File: src/rtl/agr_sched_pkg.sv
// Shared definitions for the AGRUPATE job scheduler and its helpers.
package agr_sched_pkg;

    localparam int unsigned STATE_W = 3;
    typedef logic [STATE_W-1:0] state_t;

    localparam state_t ST_IDLE = 3'd0;
    localparam state_t ST_CFG  = 3'd1;
    localparam state_t ST_ARM  = 3'd2;
    localparam state_t ST_RUN  = 3'd3;
    localparam state_t ST_FIN  = 3'd4;
    localparam state_t ST_ERR  = 3'd5;

    localparam int unsigned DEF_LOG_MAX_ITERS          = 16;
    localparam int unsigned DEF_LOG_MAX_READS_PER_ITER = 16;
    localparam int unsigned DEF_LOG_TIMEOUT            = 20;

endpackage

File: src/rtl/agr_sched_watchdog.sv
// Saturating stall counter; expired flags the increment that lands on all-ones.
module agr_sched_watchdog
    import agr_sched_pkg::*;
#(
    parameter int unsigned LOG_TIMEOUT = DEF_LOG_TIMEOUT
) (
    input  logic clk,
    input  logic rst,
    input  logic inc,
    input  logic clr,
    output logic expired
);

    localparam logic [LOG_TIMEOUT-1:0] CNT_MAX = '1;

    logic [LOG_TIMEOUT-1:0] cnt;

    // Counter: clear wins over increment, holds once saturated.
    always_ff @(posedge clk) begin
        if (rst) begin
            cnt <= '0;
        end else if (clr) begin
            cnt <= '0;
        end else if (inc && (cnt != CNT_MAX)) begin
            cnt <= cnt + LOG_TIMEOUT'(1);
        end
    end

    // Expiry is seen on the same edge the counter saturates, so the owner reacts without an extra cycle.
    assign expired = ~clr & ((cnt == CNT_MAX) | (inc & (cnt == (CNT_MAX - LOG_TIMEOUT'(1)))));

endmodule

File: src/rtl/agr_sched.sv
// Job-level controller for one AGRUPATE instance: configure, gate output, count groups, report end.
module agr_sched
    import agr_sched_pkg::*;
#(
    parameter int unsigned LOG_MAX_ITERS          = DEF_LOG_MAX_ITERS,
    parameter int unsigned LOG_MAX_READS_PER_ITER = DEF_LOG_MAX_READS_PER_ITER,
    parameter int unsigned CNT_WIDTH              = LOG_MAX_ITERS + LOG_MAX_READS_PER_ITER,
    parameter int unsigned LOG_TIMEOUT            = DEF_LOG_TIMEOUT
) (
    input  logic                              clk,
    input  logic                              rst,
    input  logic                              job_valid,
    output logic                              job_ready,
    input  logic [LOG_MAX_ITERS-1:0]          job_iters,
    input  logic [LOG_MAX_READS_PER_ITER-1:0] job_reads,
    input  logic                              abort,
    output logic                              agr_configure,
    output logic [LOG_MAX_ITERS-1:0]          agr_num_iters,
    output logic [LOG_MAX_READS_PER_ITER-1:0] agr_num_reads_per_iter,
    input  logic                              agr_valid_out,
    output logic                              agr_avail_in,
    input  logic                              down_avail,
    output logic                              busy,
    output logic                              done,
    output logic                              error,
    output logic [CNT_WIDTH-1:0]              groups_done
);

    state_t               state;
    state_t               state_nxt;
    logic [CNT_WIDTH-1:0] expected;
    logic                 accept;
    logic                 zero_job;
    logic                 grp_fire;
    logic                 last_grp;
    logic                 wd_inc;
    logic                 wd_clr;
    logic                 wd_expired;

    assign accept   = (state == ST_IDLE) & job_valid;
    assign zero_job = (job_iters == '0) | (job_reads == '0);
    // A group is recorded on the ungated handshake so an abort racing the last group still logs it.
    assign grp_fire = (state == ST_RUN) & agr_valid_out & down_avail;
    assign last_grp = grp_fire & ((groups_done + CNT_WIDTH'(1)) == expected);
    assign wd_inc   = (state == ST_RUN) & ~grp_fire;
    assign wd_clr   = accept | grp_fire;

    agr_sched_watchdog #(
        .LOG_TIMEOUT(LOG_TIMEOUT)
    ) u_watchdog (
        .clk    (clk),
        .rst    (rst),
        .inc    (wd_inc),
        .clr    (wd_clr),
        .expired(wd_expired)
    );

    // State register.
    always_ff @(posedge clk) begin
        if (rst) begin
            state <= ST_IDLE;
        end else begin
            state <= state_nxt;
        end
    end

    // Next-state logic; abort beats the last group, the last group beats the watchdog.
    always_comb begin
        state_nxt = state;
        case (state)
            ST_IDLE: if (job_valid) state_nxt = zero_job ? ST_ERR : ST_CFG;
            ST_CFG:  state_nxt = abort ? ST_IDLE : ST_ARM;
            ST_ARM:  state_nxt = abort ? ST_IDLE : ST_RUN;
            ST_RUN: begin
                if (abort)           state_nxt = ST_IDLE;
                else if (last_grp)   state_nxt = ST_FIN;
                else if (wd_expired) state_nxt = ST_ERR;
            end
            ST_FIN:  state_nxt = ST_IDLE;
            ST_ERR:  state_nxt = ST_IDLE;
            default: state_nxt = ST_IDLE;
        endcase
    end

    // Output decode from the state register; avail is gated live by down_avail and abort.
    always_comb begin
        job_ready     = 1'b0;
        agr_configure = 1'b0;
        busy          = 1'b0;
        done          = 1'b0;
        error         = 1'b0;
        agr_avail_in  = 1'b0;
        case (state)
            ST_IDLE: job_ready = 1'b1;
            ST_CFG: begin
                agr_configure = 1'b1;
                busy          = 1'b1;
            end
            ST_ARM:  busy = 1'b1;
            ST_RUN: begin
                busy         = 1'b1;
                agr_avail_in = down_avail & ~abort;
            end
            ST_FIN:  done  = 1'b1;
            ST_ERR:  error = 1'b1;
            default: ;
        endcase
    end

    // Job fields, expected product and emitted-group counter.
    always_ff @(posedge clk) begin
        if (rst) begin
            agr_num_iters          <= '0;
            agr_num_reads_per_iter <= '0;
            expected               <= '0;
            groups_done            <= '0;
        end else if (accept) begin
            agr_num_iters          <= job_iters;
            agr_num_reads_per_iter <= job_reads;
            expected               <= CNT_WIDTH'(job_iters) * CNT_WIDTH'(job_reads);
            groups_done            <= '0;
        end else if (grp_fire) begin
            groups_done            <= groups_done + CNT_WIDTH'(1);
        end
    end

endmodule

File: config.mk
export PLATFORM = asap7
export DESIGN_NAME = agr_sched
export DESIGN_NICKNAME = d
export VERILOG_FILES = /design/src/rtl/agr_sched_pkg.sv /design/src/rtl/agr_sched_watchdog.sv /design/src/rtl/agr_sched.sv
export SDC_FILE = /design/constraint.sdc
export NUM_CORES = 1
export LEC_CHECK = 0
export ABC_AREA = 1
export BUFFER_PORTS_ARGS = -buffer_cell BUFx2_ASAP7_75t_R
export CAP_MARGIN = 0
export CELL_PAD_IN_SITES_DETAIL_PLACEMENT = 0
export CELL_PAD_IN_SITES_GLOBAL_PLACEMENT = 1
export CORE_MARGIN = 1
export CORE_UTILIZATION = 49
export CORNER = BC
export CTS_CLUSTER_DIAMETER = 10
export DETAILED_ROUTE_END_ITERATION = 16
export GPL_TIMING_DRIVEN = 1
export PLACE_DENSITY = 0.93
export SKIP_LAST_GASP = 1
export SLEW_MARGIN = 20
export SYNTH_ARGS = -nofsm -noshare
export SYNTH_HDL_FRONTEND = slang
export SYNTH_SLANG_ARGS = --single-unit
File: constraint.sdc
# times in ps, capacitances in fF
create_clock -name clk -period 772 [get_ports clk]
set_clock_uncertainty 15 [all_clocks]
set_input_delay 154.4 -clock clk [delete_from_list [all_inputs] [get_ports clk]]
set_output_delay 154.4 -clock clk [all_outputs]
set_load 0.5 [all_outputs]
File: asap7_excerpts/config.mk
# From asap7/config.mk (excerpt)
# The design's config.mk overrides what is set with ?=.
export DONT_USE_CELLS          = *x1p*_ASAP7* *xp*_ASAP7*
export DONT_USE_CELLS          += SDF* ICG*
export IO_PLACER_H             ?= M4
export IO_PLACER_V             ?= M5
export PLACE_DENSITY ?= 0.60
export MIN_ROUTING_LAYER       ?= M2
export MIN_CLK_ROUTING_LAYER   ?= M4
export MAX_ROUTING_LAYER       ?= M7
File: asap7_excerpts/tech.lef
# From asap7/lef/asap7_tech_1x_201209.lef (excerpt)
LAYER M1
  TYPE ROUTING ;
  DIRECTION VERTICAL ;
  PITCH 0.036 ;
  WIDTH 0.018 ;
END M1
LAYER M2
  TYPE ROUTING ;
  DIRECTION HORIZONTAL ;
  WIDTH 0.018 ;
  PITCH 0.045 0.036 ;
END M2
LAYER M3
  TYPE ROUTING ;
  DIRECTION VERTICAL ;
  PITCH 0.036 ;
  WIDTH 0.018 ;
END M3
LAYER M4
  TYPE ROUTING ;
  DIRECTION HORIZONTAL ;
  PITCH 0.048 ;
  WIDTH 0.024 ;
END M4
LAYER M5
  TYPE ROUTING ;
  DIRECTION VERTICAL ;
  PITCH 0.048 ;
  WIDTH 0.024 ;
END M5
LAYER M6
  TYPE ROUTING ;
  DIRECTION HORIZONTAL ;
  PITCH 0.064 ;
  WIDTH 0.032 ;
END M6
LAYER M7
  TYPE ROUTING ;
  DIRECTION VERTICAL ;
  PITCH 0.064 ;
  WIDTH 0.032 ;
  TYPE ROUTING ;
  DIRECTION VERTICAL ;
END M7
# From asap7/lef/asap7sc7p5t_28_R_1x_220121a.lef (excerpt)
SITE asap7sc7p5t
  CLASS CORE ;
  SIZE 0.054 BY 0.270 ;
END asap7sc7p5t
File: asap7_excerpts/setRC.tcl
# From asap7/setRC.tcl (excerpt)
# kohm/um and fF/um, for estimates until the routed wires are extracted.
set_layer_rc -layer M2 -resistance 4.62311E-02 -capacitance 1.84542E-01
set_layer_rc -layer M3 -resistance 3.63251E-02 -capacitance 1.53955E-01
set_layer_rc -layer M4 -resistance 2.03083E-02 -capacitance 1.89434E-01
set_layer_rc -layer M5 -resistance 1.93005E-02 -capacitance 1.71593E-01
set_layer_rc -layer M6 -resistance 1.18619E-02 -capacitance 1.76146E-01
set_layer_rc -layer M7 -resistance 1.25311E-02 -capacitance 1.47030E-01
set_wire_rc -signal -resistance 3.23151E-02 -capacitance 1.73323E-01
set_wire_rc -clock -resistance 5.13971E-02 -capacitance 1.44549E-01
File: asap7_excerpts/cells.lib
/* Excerpt of the cell library that the flow read, with its values unchanged. It holds, for a
   selection of cell families, the type with the most total area after synthesis of run 1. Some
   cells of the worst setup path after synthesis of run 1 are included. Some of that path's arcs
   have their delay table, in full. Where several tables fit an arc's edges, the slowest sets its
   delay; tables that set no delay on this path are left out. Further tables are examples, with
   their first few index points only. All files have the units and conditions of the first.
   Everything else is left out. */
/* asap7/lib/NLDM/asap7sc7p5t_AO_RVT_FF_nldm_211120.lib.gz */
library (asap7sc7p5t_AO_RVT_FF_nldm_211120) {
  delay_model : table_lookup;
  capacitive_load_unit (1,ff);
  leakage_power_unit : "1pW";
  time_unit : "1ps";
  voltage_unit : "1V";
  input_threshold_pct_fall : 50;
  input_threshold_pct_rise : 50;
  nom_temperature : 0;
  nom_voltage : 0.77;
  output_threshold_pct_fall : 50;
  output_threshold_pct_rise : 50;
  slew_lower_threshold_pct_fall : 10;
  slew_lower_threshold_pct_rise : 10;
  slew_upper_threshold_pct_fall : 90;
  slew_upper_threshold_pct_rise : 90;
  operating_conditions (PVT_0P77V_0C) {
    process : 1;
    temperature : 0;
    voltage : 0.77;
  }
  lu_table_template (delay_template_7x7_x1) {
    variable_1 : input_net_transition;
    variable_2 : total_output_net_capacitance;
  }
  cell (AO32x1_ASAP7_75t_R) {
    area : 0.11664;
    pin (Y) {
      direction : output;
      function : "(A1 * A2 * A3) + (B1 * B2)";
      max_capacitance : 46.08;
      timing () {
        related_pin : "A2";
        timing_sense : positive_unate;
        timing_type : combinational;
        when : "(A1 * A3 * B1 * !B2)";
        cell_rise (delay_template_7x7_x1) {
          index_1 ("5, 10, 20, 40, 80, 160, 320");
          index_2 ("0.72, 1.44, 2.88, 5.76, 11.52, 23.04, 46.08");
          values ( \
            "16.745, 19.3636, 23.8437, 31.8623, 47.1565, 77.3788, 137.679", \
            "17.7697, 20.3911, 24.871, 32.8911, 48.1885, 78.412, 138.716", \
            "19.7303, 22.3629, 26.8521, 34.8816, 50.1866, 80.4118, 140.716", \
            "22.6016, 25.279, 29.887, 37.9838, 53.3464, 83.5732, 143.883", \
            "26.6787, 29.4315, 34.0463, 42.2271, 57.631, 87.9867, 148.315", \
            "31.5486, 34.5116, 39.2733, 47.5317, 62.947, 93.2688, 153.73", \
            "36.8182, 40.1291, 45.2869, 53.8413, 69.3341, 99.7439, 160.082" \
          );
        }
      }
    }
    pin (A1) {
      direction : input;
      capacitance : 0.555933;
    }
    pin (A2) {
      direction : input;
      capacitance : 0.469737;
    }
    pin (A3) {
      direction : input;
      capacitance : 0.517448;
    }
    pin (B1) {
      direction : input;
      capacitance : 0.485909;
    }
    pin (B2) {
      direction : input;
      capacitance : 0.443089;
    }
  }
}
/* asap7/lib/NLDM/asap7sc7p5t_SIMPLE_RVT_FF_nldm_211120.lib.gz */
library (asap7sc7p5t_SIMPLE_RVT_FF_nldm_250407) {
  lu_table_template (delay_template_7x7) {
    variable_1 : input_net_transition;
    variable_2 : total_output_net_capacitance;
  }
  power_lut_template (power_template_7x7) {
    variable_1 : input_transition_time;
    variable_2 : total_output_net_capacitance;
  }
  cell (AND2x2_ASAP7_75t_R) {
    area : 0.08748;
    cell_leakage_power : 91.3895;
    leakage_power () {
      value : 91.3895;
    }
    pin (Y) {
      direction : output;
      function : "(A * B)";
      max_capacitance : 92.16;
    }
    pin (A) {
      direction : input;
      capacitance : 0.565527;
    }
    pin (B) {
      direction : input;
      capacitance : 0.577011;
    }
  }
  cell (FAx1_ASAP7_75t_R) {
    area : 0.20412;
    cell_leakage_power : 145.43;
    leakage_power () {
      value : 145.43;
    }
    pin (CON) {
      direction : output;
      function : "(!A * !B) + (!A * !CI) + (!B * !CI)";
      max_capacitance : 46.08;
      timing () {
        related_pin : "B";
        timing_sense : negative_unate;
        timing_type : combinational;
        when : "(!A * CI)";
        cell_rise (delay_template_7x7) {
          index_1 ("5, 10, 20, 40, 80, 160, 320");
          index_2 ("0.72, 1.44, 2.88, 5.76, 11.52, 23.04, 46.08");
          values ( \
            "14.9759, 18.8182, 26.2972, 41.0202, 70.279, 128.663, 245.347", \
            "16.3148, 20.2073, 27.7432, 42.5337, 71.8352, 130.242, 246.927", \
            "19.2649, 23.1567, 30.7468, 45.6211, 74.9843, 133.427, 250.156", \
            "24.4961, 29.095, 36.9912, 51.918, 81.3386, 139.82, 256.619", \
            "31.6941, 37.6216, 47.7828, 64.6741, 94.174, 152.795, 269.568", \
            "41.9526, 49.5705, 62.6041, 84.5851, 119.745, 178.89, 295.66", \
            "57.4258, 66.7997, 83.5005, 111.883, 157.553, 229.452, 348.176" \
          );
        }
      }
      internal_power () {
        related_pin : "CI";
        rise_power (power_template_7x7) {
          index_1 ("5, 10, 20");
          index_2 ("0.72, 1.44, 2.88");
          values ( \
            "0.563796, 0.567679, 0.570539", \
            "0.555499, 0.561588, 0.566847", \
            "0.542444, 0.551325, 0.55994" \
          );
        }
      }
    }
    pin (SN) {
      direction : output;
      function : "(A * B * !CI) + (A * !B * CI) + (!A * B * CI) + (!A * !B * !CI)";
      max_capacitance : 46.08;
    }
    pin (A) {
      direction : input;
      capacitance : 2.04328;
    }
    pin (B) {
      direction : input;
      capacitance : 2.24198;
    }
    pin (CI) {
      direction : input;
      capacitance : 1.65129;
    }
  }
  cell (NOR2x1_ASAP7_75t_R) {
    area : 0.08748;
    pin (Y) {
      direction : output;
      function : "(!A * !B)";
      max_capacitance : 46.08;
      timing () {
        related_pin : "A";
        timing_sense : negative_unate;
        timing_type : combinational;
        cell_fall (delay_template_7x7) {
          index_1 ("5, 10, 20, 40, 80, 160, 320");
          index_2 ("0.72, 1.44, 2.88, 5.76, 11.52, 23.04, 46.08");
          values ( \
            "6.96654, 8.75091, 12.1944, 18.948, 32.341, 59.0431, 112.399", \
            "8.47459, 10.2766, 13.7406, 20.5226, 33.9263, 60.629, 113.963", \
            "10.7685, 13.0528, 16.8839, 23.7075, 37.1277, 63.8568, 117.242", \
            "13.8616, 16.8677, 21.8466, 29.9675, 43.6113, 70.3589, 123.718", \
            "18.0619, 21.9238, 28.4973, 39.1519, 55.9191, 83.3349, 136.721", \
            "23.8376, 28.8276, 37.3514, 51.4132, 73.4674, 107.691, 162.808", \
            "31.9482, 38.4618, 49.5851, 67.7862, 96.8577, 141.957, 211.3" \
          );
        }
      }
    }
    pin (A) {
      direction : input;
      capacitance : 1.08944;
    }
    pin (B) {
      direction : input;
      capacitance : 1.10419;
    }
  }
}
/* asap7/lib/NLDM/asap7sc7p5t_SEQ_RVT_FF_nldm_220123.lib */
library (asap7sc7p5t_SEQ_RVT_FF_nldm_220123) {
  power_lut_template (passive_power_template_7x1) {
    variable_1 : input_transition_time;
  }
  cell (DFFHQNx1_ASAP7_75t_R) {
    area : 0.2916;
    leakage_power () {
      value : 150.698;
    }
    pin (QN) {
      direction : output;
      function : "IQN";
      max_capacitance : 46.08;
    }
    pin (CLK) {
      direction : input;
      capacitance : 0.52201;
      internal_power () {
        when : "(!D * !QN)";
        fall_power (passive_power_template_7x1) {
          index_1 ("5, 10");
          values ( \
            "0.729938, 0.724046" \
          );
        }
      }
    }
    pin (D) {
      direction : input;
      capacitance : 0.62135;
    }
    ff (IQN,IQNN) {
      clocked_on : "CLK";
      next_state : "!D";
    }
  }
}
* After elaboration in Yosys (flattened, before gate mapping)
Index checks and enable logic that the tools add are counted. W data, S select, Z words.
Word-level totals: register bits 119, output and inout port bits 70, word-level logic and storage cells 56
Cells by class: $add $sub $neg 2, multiply operators 1, equality and inequality tests 11, mux-type cells 14, bitwise operators 14, reductions and logical operators 8
Operators with widths (number):
- $eq A20 B20 Y1 const B | 2
- $add A32 B1 Y32 const B | 1
- $eq A32 B32 Y1 | 1
- $logic_not A16 Y1 | 2
- $mul A16 B16 Y32 | 1
- $add A20 B1 Y20 const B | 1
- $ne A20 B20 Y1 const B | 1
- $mux W3 | 5
- $pmux W3 S4 | 1
- $and A1 B1 Y1 | 8
- $eq A3 B2 Y1 const B | 2
- $eq A3 B3 Y1 const B | 2
- $mux W1 | 6
- $mux W2 | 2
- $ne A4 B3 Y1 const B | 1
- $reduce_or A2 Y1 | 2
- $eq A3 B1 Y1 const B | 1
- $logic_not A3 Y1 | 1
- $not A1 Y1 | 3
- $or A1 B1 Y1 | 3
- $reduce_or A3 Y1 | 1
- $ne A2 B2 Y1 const B | 1
- $reduce_and A2 Y1 | 1
- $logic_and A1 B1 Y1 | 1

* Longest topological paths before layout
Gate-level depths: netlist of run 1.
word-level depth 12, mapped depth 27, gate-level depth less buffers 25

* Cells and area by module
A second synthesis of run 1 with hierarchy kept.
Unflattened totals: cell total of the unflattened synthesis 1974, area, all modules 218.860 um2
Modules (own cells, without submodules):
- agr_sched | times used 1, cells an instance 1793, area an instance 197.486 um2
- agr_sched_watchdog | times used 1, cells an instance 181, area an instance 21.374 um2

* Least setup slack after synthesis of run 1
No wires, ideal clock.
kind in2reg, start point input port job_iters[1], end point register expected[20], library setup time 15.1 ps, arrival time 674.9 ps, required time 741.9 ps, path slack 67.1 ps, cell stages on the path 24, buffers on the path 2, cells stage by stage BUFx2 BUFx2 AND2x2 XOR2x2 AO32x1 FAx1 NOR2x1 FAx1 INVx1 FAx1 INVx1 FAx1 NOR2x1 NOR2x1 INVx1 NOR2x1 AO21x1 AO21x1 AO21x1 AO21x1 AO21x1 AO21x1 XOR2x2 OA21x2
On the way: cells in the longest elaborated chain, start to end 1
Ends and longest elaborated chain:
- start, declared | line agr_sched.sv:14 | input logic [LOG_MAX_ITERS-1:0] job_iters,
- $mul A16 B16 Y32 | line agr_sched.sv:120 | expected <= CNT_WIDTH'(job_iters) * CNT_WIDTH'(job_reads);
- end signal, assigned | line agr_sched.sv:120
- end, declared | line agr_sched.sv:31 | logic [CNT_WIDTH-1:0] expected;
No other way between the ends. A chain may end at the register's enable or synchronous reset.

* Worst setup path in the final report of run 1
start point input port job_reads[8], end point register expected[28]
On the way: cells in the longest elaborated chain, start to end 1
Ends and longest elaborated chain:
- start, declared | line agr_sched.sv:15 | input logic [LOG_MAX_READS_PER_ITER-1:0] job_reads,
- $mul A16 B16 Y32 | line agr_sched.sv:120
No other way between the ends.

* The excerpt's cells in the synthesized netlist of run 1
Cells by type:
- FAx1 | number 188, area of all instances 38.375 um2
- DFFHQNx1 | number 119, area of all instances 34.700 um2
- AND2x2 | number 272, area of all instances 23.795 um2
- NOR2x1 | number 104, area of all instances 9.098 um2
- AO32x1 | number 25, area of all instances 2.916 um2
- types not in the excerpt (38) | number 1173, area of all instances 102.089 um2
- total | number 1881, area of all instances 210.973 um2

* Cell delays on the worst setup path before layout of run 1
No wires, ideal clock.
Launch: kind in2reg, arrival at the input port 154.4 ps
Arc by arc:
- BUFx2 | arc A->Y, edge in and out rise->rise, slew at the input 0.0 ps, fanout 9, load capacitance 7.20 fF, cell delay 19.6 ps
- BUFx2 | arc A->Y, edge in and out rise->rise, slew at the input 24.2 ps, fanout 10, load capacitance 7.13 fF, cell delay 26.1 ps
- AND2x2 | arc B->Y, edge in and out rise->rise, slew at the input 24.3 ps, fanout 3, load capacitance 2.12 fF, cell delay 20.6 ps
- XOR2x2 | arc A->Y, edge in and out rise->rise, slew at the input 10.8 ps, fanout 2, load capacitance 1.39 fF, cell delay 25.1 ps
- AO32x1 | arc A2->Y, edge in and out rise->rise, slew at the input 8.9 ps, fanout 1, load capacitance 1.65 fF, cell delay 20.8 ps
- FAx1 | arc CI->SN, edge in and out rise->fall, slew at the input 15.2 ps, fanout 2, load capacitance 2.18 fF, cell delay 47.7 ps
- NOR2x1 | arc B->Y, edge in and out fall->rise, slew at the input 38.3 ps, fanout 1, load capacitance 1.65 fF, cell delay 15.7 ps
- FAx1 | arc CI->SN, edge in and out rise->fall, slew at the input 20.4 ps, fanout 1, load capacitance 0.68 fF, cell delay 30.2 ps
- INVx1 | arc A->Y, edge in and out fall->rise, slew at the input 20.3 ps, fanout 1, load capacitance 2.04 fF, cell delay 13.5 ps
- FAx1 | arc A->SN, edge in and out rise->rise, slew at the input 17.1 ps, fanout 1, load capacitance 0.68 fF, cell delay 27.4 ps
- INVx1 | arc A->Y, edge in and out rise->fall, slew at the input 25.6 ps, fanout 1, load capacitance 2.24 fF, cell delay 13.5 ps
- FAx1 | arc B->CON, edge in and out fall->rise, slew at the input 16.8 ps, fanout 3, load capacitance 3.35 fF, cell delay 32.2 ps
- FAx1 | arc CON->SN, edge in and out rise->fall, slew at the input 53.3 ps, fanout 2, load capacitance 1.64 fF, cell delay 20.4 ps
- NOR2x1 | arc A->Y, edge in and out fall->rise, slew at the input 31.8 ps, fanout 3, load capacitance 2.73 fF, cell delay 17.8 ps
- NOR2x1 | arc A->Y, edge in and out rise->fall, slew at the input 23.4 ps, fanout 2, load capacitance 1.30 fF, cell delay 13.2 ps
- INVx1 | arc A->Y, edge in and out fall->rise, slew at the input 14.4 ps, fanout 3, load capacitance 3.24 fF, cell delay 15.1 ps
- NOR2x1 | arc B->Y, edge in and out rise->fall, slew at the input 22.2 ps, fanout 1, load capacitance 0.63 fF, cell delay 8.7 ps
- AO21x1 | arc A2->Y, edge in and out fall->fall, slew at the input 10.9 ps, fanout 4, load capacitance 2.92 fF, cell delay 21.1 ps
- AO21x1 | arc A1->Y, edge in and out fall->fall, slew at the input 17.5 ps, fanout 2, load capacitance 1.61 fF, cell delay 20.5 ps
- AO21x1 | arc A1->Y, edge in and out fall->fall, slew at the input 11.5 ps, fanout 2, load capacitance 1.61 fF, cell delay 18.8 ps
- AO21x1 | arc A1->Y, edge in and out fall->fall, slew at the input 11.4 ps, fanout 2, load capacitance 1.61 fF, cell delay 18.8 ps
- AO21x1 | arc A1->Y, edge in and out fall->fall, slew at the input 11.4 ps, fanout 2, load capacitance 1.61 fF, cell delay 18.8 ps
- AO21x1 | arc A1->Y, edge in and out fall->fall, slew at the input 11.4 ps, fanout 1, load capacitance 1.00 fF, cell delay 17.0 ps
- XOR2x2 | arc A->Y, edge in and out fall->rise, slew at the input 8.5 ps, fanout 1, load capacitance 0.61 fF, cell delay 23.0 ps
- OA21x2 | arc A1->Y, edge in and out rise->rise, slew at the input 6.7 ps, fanout 1, load capacitance 0.62 fF, cell delay 14.8 ps
End of the path: arrival time 674.9 ps, required time 741.9 ps, path slack 67.1 ps

==> results by group, run 1 <==
Status
  • Status: complete, no violations

Logic synthesis
  • Seq cells post-synth: 119
  • Most frequent cells after synthesis: INVx1, AND2x2, FAx1
  • Main synth FF type: DFFHQNx1
  • Ys async rst share: 0%
  • Largest area contributor in the netlist: FAx1
  • Top-area cell type share of the netlist area: 18.19%
  • Count leader, synth: INVx1
  • Yosys Warn Count: 1
  • Syn Nets: 2107
  • Number of distinct library cells after synthesis: 43
  • Sequential area share after synthesis: 16.45%
  • Mean Syn Cell Area: 0.1122 um2
  • Synthesized area: 211.0 um2
  • Synth area leaders: FAx1, DFFHQNx1, AND2x2
  • Synth Instances: 1881

Cells and area
  • Multi-input logic area: 148.8 um2
  • Layout Nets: 2153
  • Area Growth Syn to Fin: 6.309%
  • Fillers: 2215
  • Register area: 34.70 um2
  • Ant. Diodes: 0
  • Share of layout cells above drive strength 1: 33.14%

Power
  • Part of the power in registers: 9.4%
  • Pint: 1815 uW
  • Peak VDD IR: 7451 uV
  • Sw frac: 42.32%
  • Gate power share: 79.6%
  • Leak pwr: 0.1585 uW
  • Clock power frac: 11.0%
  • Net Sw Power: 1332 uW
  • PD cells: 14030 mW/mm2

Routing
  • Routed len/inst: 1.942 um
  • WL M4: 452 um
  • Antenna Nets Post-Route: 0
  • DRC errors left: 0
  • M2 WL: 1426 um
  • DRT iter0 DRCs: 355
  • Routed wl M3: 2081 um
  • Via count of the routed design: 14210
  • DR pass1 iterations: 4
  • DR vias/cell: 6.793
  • Routed wire length: 4062 um

Floorplan
  • Initial Utilization: 49.71%
  • IO Pins: 108
  • Core ar.: 424.4 um2
  • DIE AREA: 517.5 um2
  • Die Wd: 22.75 um
  • Row count: 76
  • Die Ht: 22.75 um

Clock tree
  • CTS resizes: 0
  • Setup Buffers After CTS: 0
  • CTS Buffer Depth: 2
  • Root Buffer Master: BUFx4
  • Clock tree from TritonCTS: built
  • Worst skew pair latency: 68 ps
  • # hold bufs at CTS: 0
  • Clock slew at reported path FFs: 12 ps
  • Num CTS Buffers: 17
  • CTS sink count: 119
  • CTS H-tree depth: 4

Worst setup path
  • CP required: 810 ps
  • Critical path data arrival time: 703 ps
  • Crit path capture type: register
  • CP Launch Type: input pin
  • Critical path fanouts, max: 18
  • Internal reg-to-reg setup slack: 397 ps
  • Crit Path Class: input pin to register

Timing
  • Final period utilization: 86.09%
  • RSZ-0062 raised after global routing: no
  • Fmax: 1505 MHz
  • Setup_tns: 0 ps
  • Slew @ Worst Pin: 230.2 ps
  • Tmin final: 664.6 ps
  • Endpoints failing setup: 0
  • Max-slew violation count: 0
  • Max-slew headroom: 28.07%
  • Min setup slack post-route: 107.4 ps
  • Final Hold Viols: 0

Flow run
  • Max Cap Viol: 0

Placement
  • Final HPWL DP: 3315 um
  • Place WS: 41.64 ps
  • Final Wtd Congestion: 0.5741
  • Buffers on Ports: 107

GRT
  • Global Route Usage Sum: 10.13%
  • First-pass GRT wire length: 6836 um
  • Largest net degree at the start of global routing: 52
  • Total grt overflow: 0
  • Vias in the first global route: 14030

Min path
  • Hold crit path type: register to register
[registers in the layout, indices dropped and copies added, names as in the netlist]
register / cells
groups_done: 32
u_watchdog.cnt: 20
agr_num_iters: 16
state: 3
expected: 32
agr_num_reads_per_iter: 16
[path summary, 6_finish.rpt]
check,depth (start not counted),start,to
worst min-delay path,1,u_watchdog.cnt[15],u_watchdog.cnt[15]
worst max register to register,8,state[2],u_watchdog.cnt[3]
worst min register to register,1,u_watchdog.cnt[15],u_watchdog.cnt[15]
worst max-delay path,23,job_reads[8],expected[28]
[per-layer routing]
layer	part of all wire, %	vias to the layer above	global-route usage, %
M7	0	-	0
M3	51	902	21.48
M1	-	5306	-
M4	11	93	2.476
M2	35	7909	22.97
M6	0	0	0
M5	2.5	0	2.225
[final cells by class]
| type | instances | area share [%] |
|---|---|---|
| Inverter | 476 | 9.342 |
| Clock inverter | 6 | 0.4746 |
| Multi-Input combinational cell | 1200 | 66.35 |
| Clock buffer | 26 | 2.678 |
| Tap cell | 152 | 1.976 |
| Sequential cell | 119 | 15.47 |
| Timing Repair Buffer | 113 | 3.712 |
[through the flow]
step | hold slack, ps | area [um2] | total power (uW) | instances | utilization (%)
5_1_grt | 29.27 | 224.3 | 3286 | 2092 | 52.85
4_1_cts | 27.73 | 224.3 | 3164 | 2092 | 52.85
3_5_place_dp | 27.00 | 217.2 | 2822 | 2060 | 51.18
3_3_place_gp | 26.63 | 217.2 | 2802 | 2060 | 51.18
2_1_floorplan | 25.26 | 211.0 | 2665 | 1881 | -
6_report | 27.86 | 224.3 | 3147 | 2092 | 52.85
[cell usage in the layout (no fill, tap or decap), types with 6 or more instances in the layout]
master / netlist / final
AO32x1: 25 / 25
OR2x2: 9 / 9
DFFHQNx1: 119 / 119
INVx1: 472 / 472
OA21x2: 30 / 30
OR4x1: 6 / 6
NAND2x2: 10 / 10
BUFx10: 0 / 16
OAI21x1: 26 / 26
AOI21x1: 31 / 31
FAx1: 188 / 188
NOR2x1: 104 / 104
NAND3x1: 12 / 12
XOR2x2: 130 / 130
NOR2x2: 7 / 7
NAND2x1: 108 / 108
AND3x1: 50 / 50
AND4x1: 9 / 9
AO22x1: 60 / 60
BUFx2: 81 / 108
AND2x2: 272 / 272
BUFx3: 2 / 6
XNOR2x2: 21 / 21
AO21x1: 58 / 58
[worst max-delay path, stage by stage]
cell and delay (ps):
BUFx2 25, AND2x2 31, FAx1 32, INVx1 15
FAx1 38, INVx1 17, FAx1 32, INVx1 14
FAx1 31, INVx1 14, FAx1 30, INVx1 14
FAx1 49, XOR2x2 37, AND2x2 17, AND2x2 15
AND4x1 25, OAI21x1 9, NAND2x1 16, AOI21x1 15
OA21x2 20, XNOR2x2 20, OA21x2 15
[kinds of logic after synthesis]
kind of cell | Yosys count | synth area share (%)
xor+xnor | 156 | 11.89
compound gates | 246 | 13.26
simple gates | 607 | 27.01
buf+inv | 562 | 13.02
flops | 119 | 16.45
fa+ha+maj | 191 | 18.38
[power by group through the flow]
stage | combinational [uW] | sequential [uW] | clock, uW
after floorplan | 2360 | 300 | 0
after global placement | 2500 | 302 | 0
final | 2510 | 294 | 347
after detailed placement | 2520 | 302 | 0
after CTS | 2520 | 295 | 348
after global routing | 2630 | 296 | 357
No activity file was read; power rests on OpenSTA's default activity.
==> run 2, diff against run 1 <==
--- a/config.mk
+++ b/config.mk
@@ -10,6 +10,7 @@
 export CAP_MARGIN = 0
 export CELL_PAD_IN_SITES_DETAIL_PLACEMENT = 0
 export CELL_PAD_IN_SITES_GLOBAL_PLACEMENT = 1
+export CORE_ASPECT_RATIO = 0.75
 export CORE_MARGIN = 1
 export CORE_UTILIZATION = 49
 export CORNER = BC
==> run 2 against run 1 <==
Net effect: count of clock-buffer cells in the layout fell by 4; combinational power is essentially flat; sequential cell count stayed put; cell area up 0.59%; final cell count down 0.86%; first-iteration DRC count fell by 7.3%; fmax is 2.8% lower; largest cell class unchanged; highest routed layer unchanged.
==> results by group, run 2 (synthesis gave the netlist of run 1 again) <==
Clock tree
  • CTS resizes: 0
  • Num CTS Buffers: 17
  • CTS sink count: 119
  • Clock tree from TritonCTS: built
  • Worst skew pair latency: 60 ps
  • Setup Buffers After CTS: 0
  • Clock slew at reported path FFs: 10 ps
  • Root Buffer Master: BUFx8
  • # hold bufs at CTS: 0
  • CTS Buffer Depth: 2
  • CTS H-tree depth: 4

Worst setup path
  • Crit path capture type: register
  • Crit Path Class: input pin to register
  • Critical path fanouts, max: 21
  • FF-to-FF path depth: 7
  • Internal reg-to-reg setup slack: 345 ps
  • CP Launch Type: input pin
  • Crit path largest cell delay: 68 ps
  • Crit path max-delay cell type: FAx1
  • Critical path data arrival time: 712 ps
  • CP required: 801 ps
  • CP Cell Sequence: BUFx2, AND2x2, FAx1, INVx1, FAx1, INVx1, FAx1, INVx1, FAx1, INVx1, FAx1, INVx1, FAx1, XNOR2x2, INVx1, AND2x2, AO21x1, AO221x1, OAI21x1, NAND2x1, AOI21x1, OA21x2, XNOR2x2, OA21x2

Cells and area
  • Most common cell after layout, fill and taps aside: INVx1
  • Area Growth Syn to Fin: 6.938%
  • Layout Nets: 2155
  • Most frequent cells in the layout: INVx1, AND2x2, FAx1, XOR2x2, DFFHQNx1
  • Regs by FF count: expected (32), groups_done (32), u_watchdog.cnt (20)
  • Final Util: 52.92%
  • Share of layout cells above drive strength 1: 33.21%
  • Fillers: 2142
  • Fin cells: 2074
  • Ant. Diodes: 0

Timing
  • RSZ-0062 raised after global routing: no
  • Hold slack: 26.80 ps
  • Fmax: 1463 MHz
  • Max-slew headroom: 29.38%
  • Min setup slack post-route: 88.36 ps
  • Endpoints failing setup: 0
  • Tmin final: 683.6 ps
  • Final Hold Viols: 0
  • Max-slew violation count: 0
  • Slew @ Worst Pin: 226.0 ps
  • Final period utilization: 88.55%
  • Setup_tns: 0 ps

Power
  • Peak VDD IR: 9534 uV
  • PD cells: 14410 mW/mm2
  • Leak pwr: 0.1605 uW

Floorplan
  • DIE AREA: 518.4 um2
  • Die Wd: 25.96 um
  • Row count: 66
  • IO Pins: 108
  • Die Ht: 19.97 um
  • Core ar.: 426.3 um2
  • Initial Utilization: 49.49%

Status
  • Status: complete, no violations

GRT
  • Global Route Usage Sum: 10.28%
  • First-pass GRT wire length: 6981 um
  • Largest net degree at the start of global routing: 52
  • Vias in the first global route: 13960
  • Total grt overflow: 0

Routing
  • DRC errors left: 0
  • Routed wire length: 4274 um
  • DRT iter0 DRCs: 329
  • Antenna Nets Post-Route: 0
  • Via count of the routed design: 14390
  • DR pass1 iterations: 4
  • Routed len/inst: 2.061 um
  • DR vias/cell: 6.940

Min path
  • Hold crit path type: register to register
  • Hold Path Cell Cnt: 1

Placement
  • Buffers on Ports: 107
  • Placed cells: 2042
  • Final Wtd Congestion: 0.5915
  • Final HPWL DP: 3431 um
  • Place WS: 31.39 ps

Flow run
  • Max Cap Viol: 0
==> run 2: layer usage <==
| layer | global-route usage (%) | routed length [um] |
|---|---|---|
| M2 | 25.33 | 1635 |
| M6 | 0 | 0 |
| M5 | 1.658 | 79 |
| M4 | 3.127 | 552 |
| M7 | 0 | 0 |
| M3 | 20.04 | 2007 |
==> run 2: final cells by class <==
class	instances	area [um2]	area share, %
Sequential cell	119	34.70	15.38
Inverter	476	20.95	9.287
Clock buffer	22	7.290	3.231
Tap cell	132	3.849	1.706
Clock inverter	10	1.516	0.6721
Timing Repair Buffer	115	8.500	3.768
Multi-Input combinational cell	1200	148.8	65.96
==> run 2: report_power, final <==
part           total (uW)  internal [uW]  switching, uW
combinational        2530           1310           1220
sequential            295            281           14.3
clock                 424            286            138
==> run 2: worst paths after layout <==
kind                                   startpoint                 end
worst max-delay path                 job_reads[5]        expected[28]
worst min-delay path            u_watchdog.cnt[5]   u_watchdog.cnt[5]
worst max register to register           state[2]  u_watchdog.cnt[12]
worst min register to register  u_watchdog.cnt[5]   u_watchdog.cnt[5]
==> run 2: per-stage QoR <==
step                instance area [um2]  power (uW)
global route                      225.6        3384
CTS                               225.6        3262
global placement                  216.8        2819
finish                            225.6        3251
floorplan                         211.0        2665
detailed placement                216.8        2842
==> run 2: worst max-delay path: cells and delay by family <==
| kind | cells | cell delay (ps) |
|---|---|---|
| XOR/XNOR | 2 | 51 |
| AO/OA/AOI/OAI | 6 | 99 |
| AND/OR/NAND/NOR | 3 | 59 |
| buffers and inverters | 7 | 111 |
| adder cells (fa/ha/maj) | 6 | 231 |
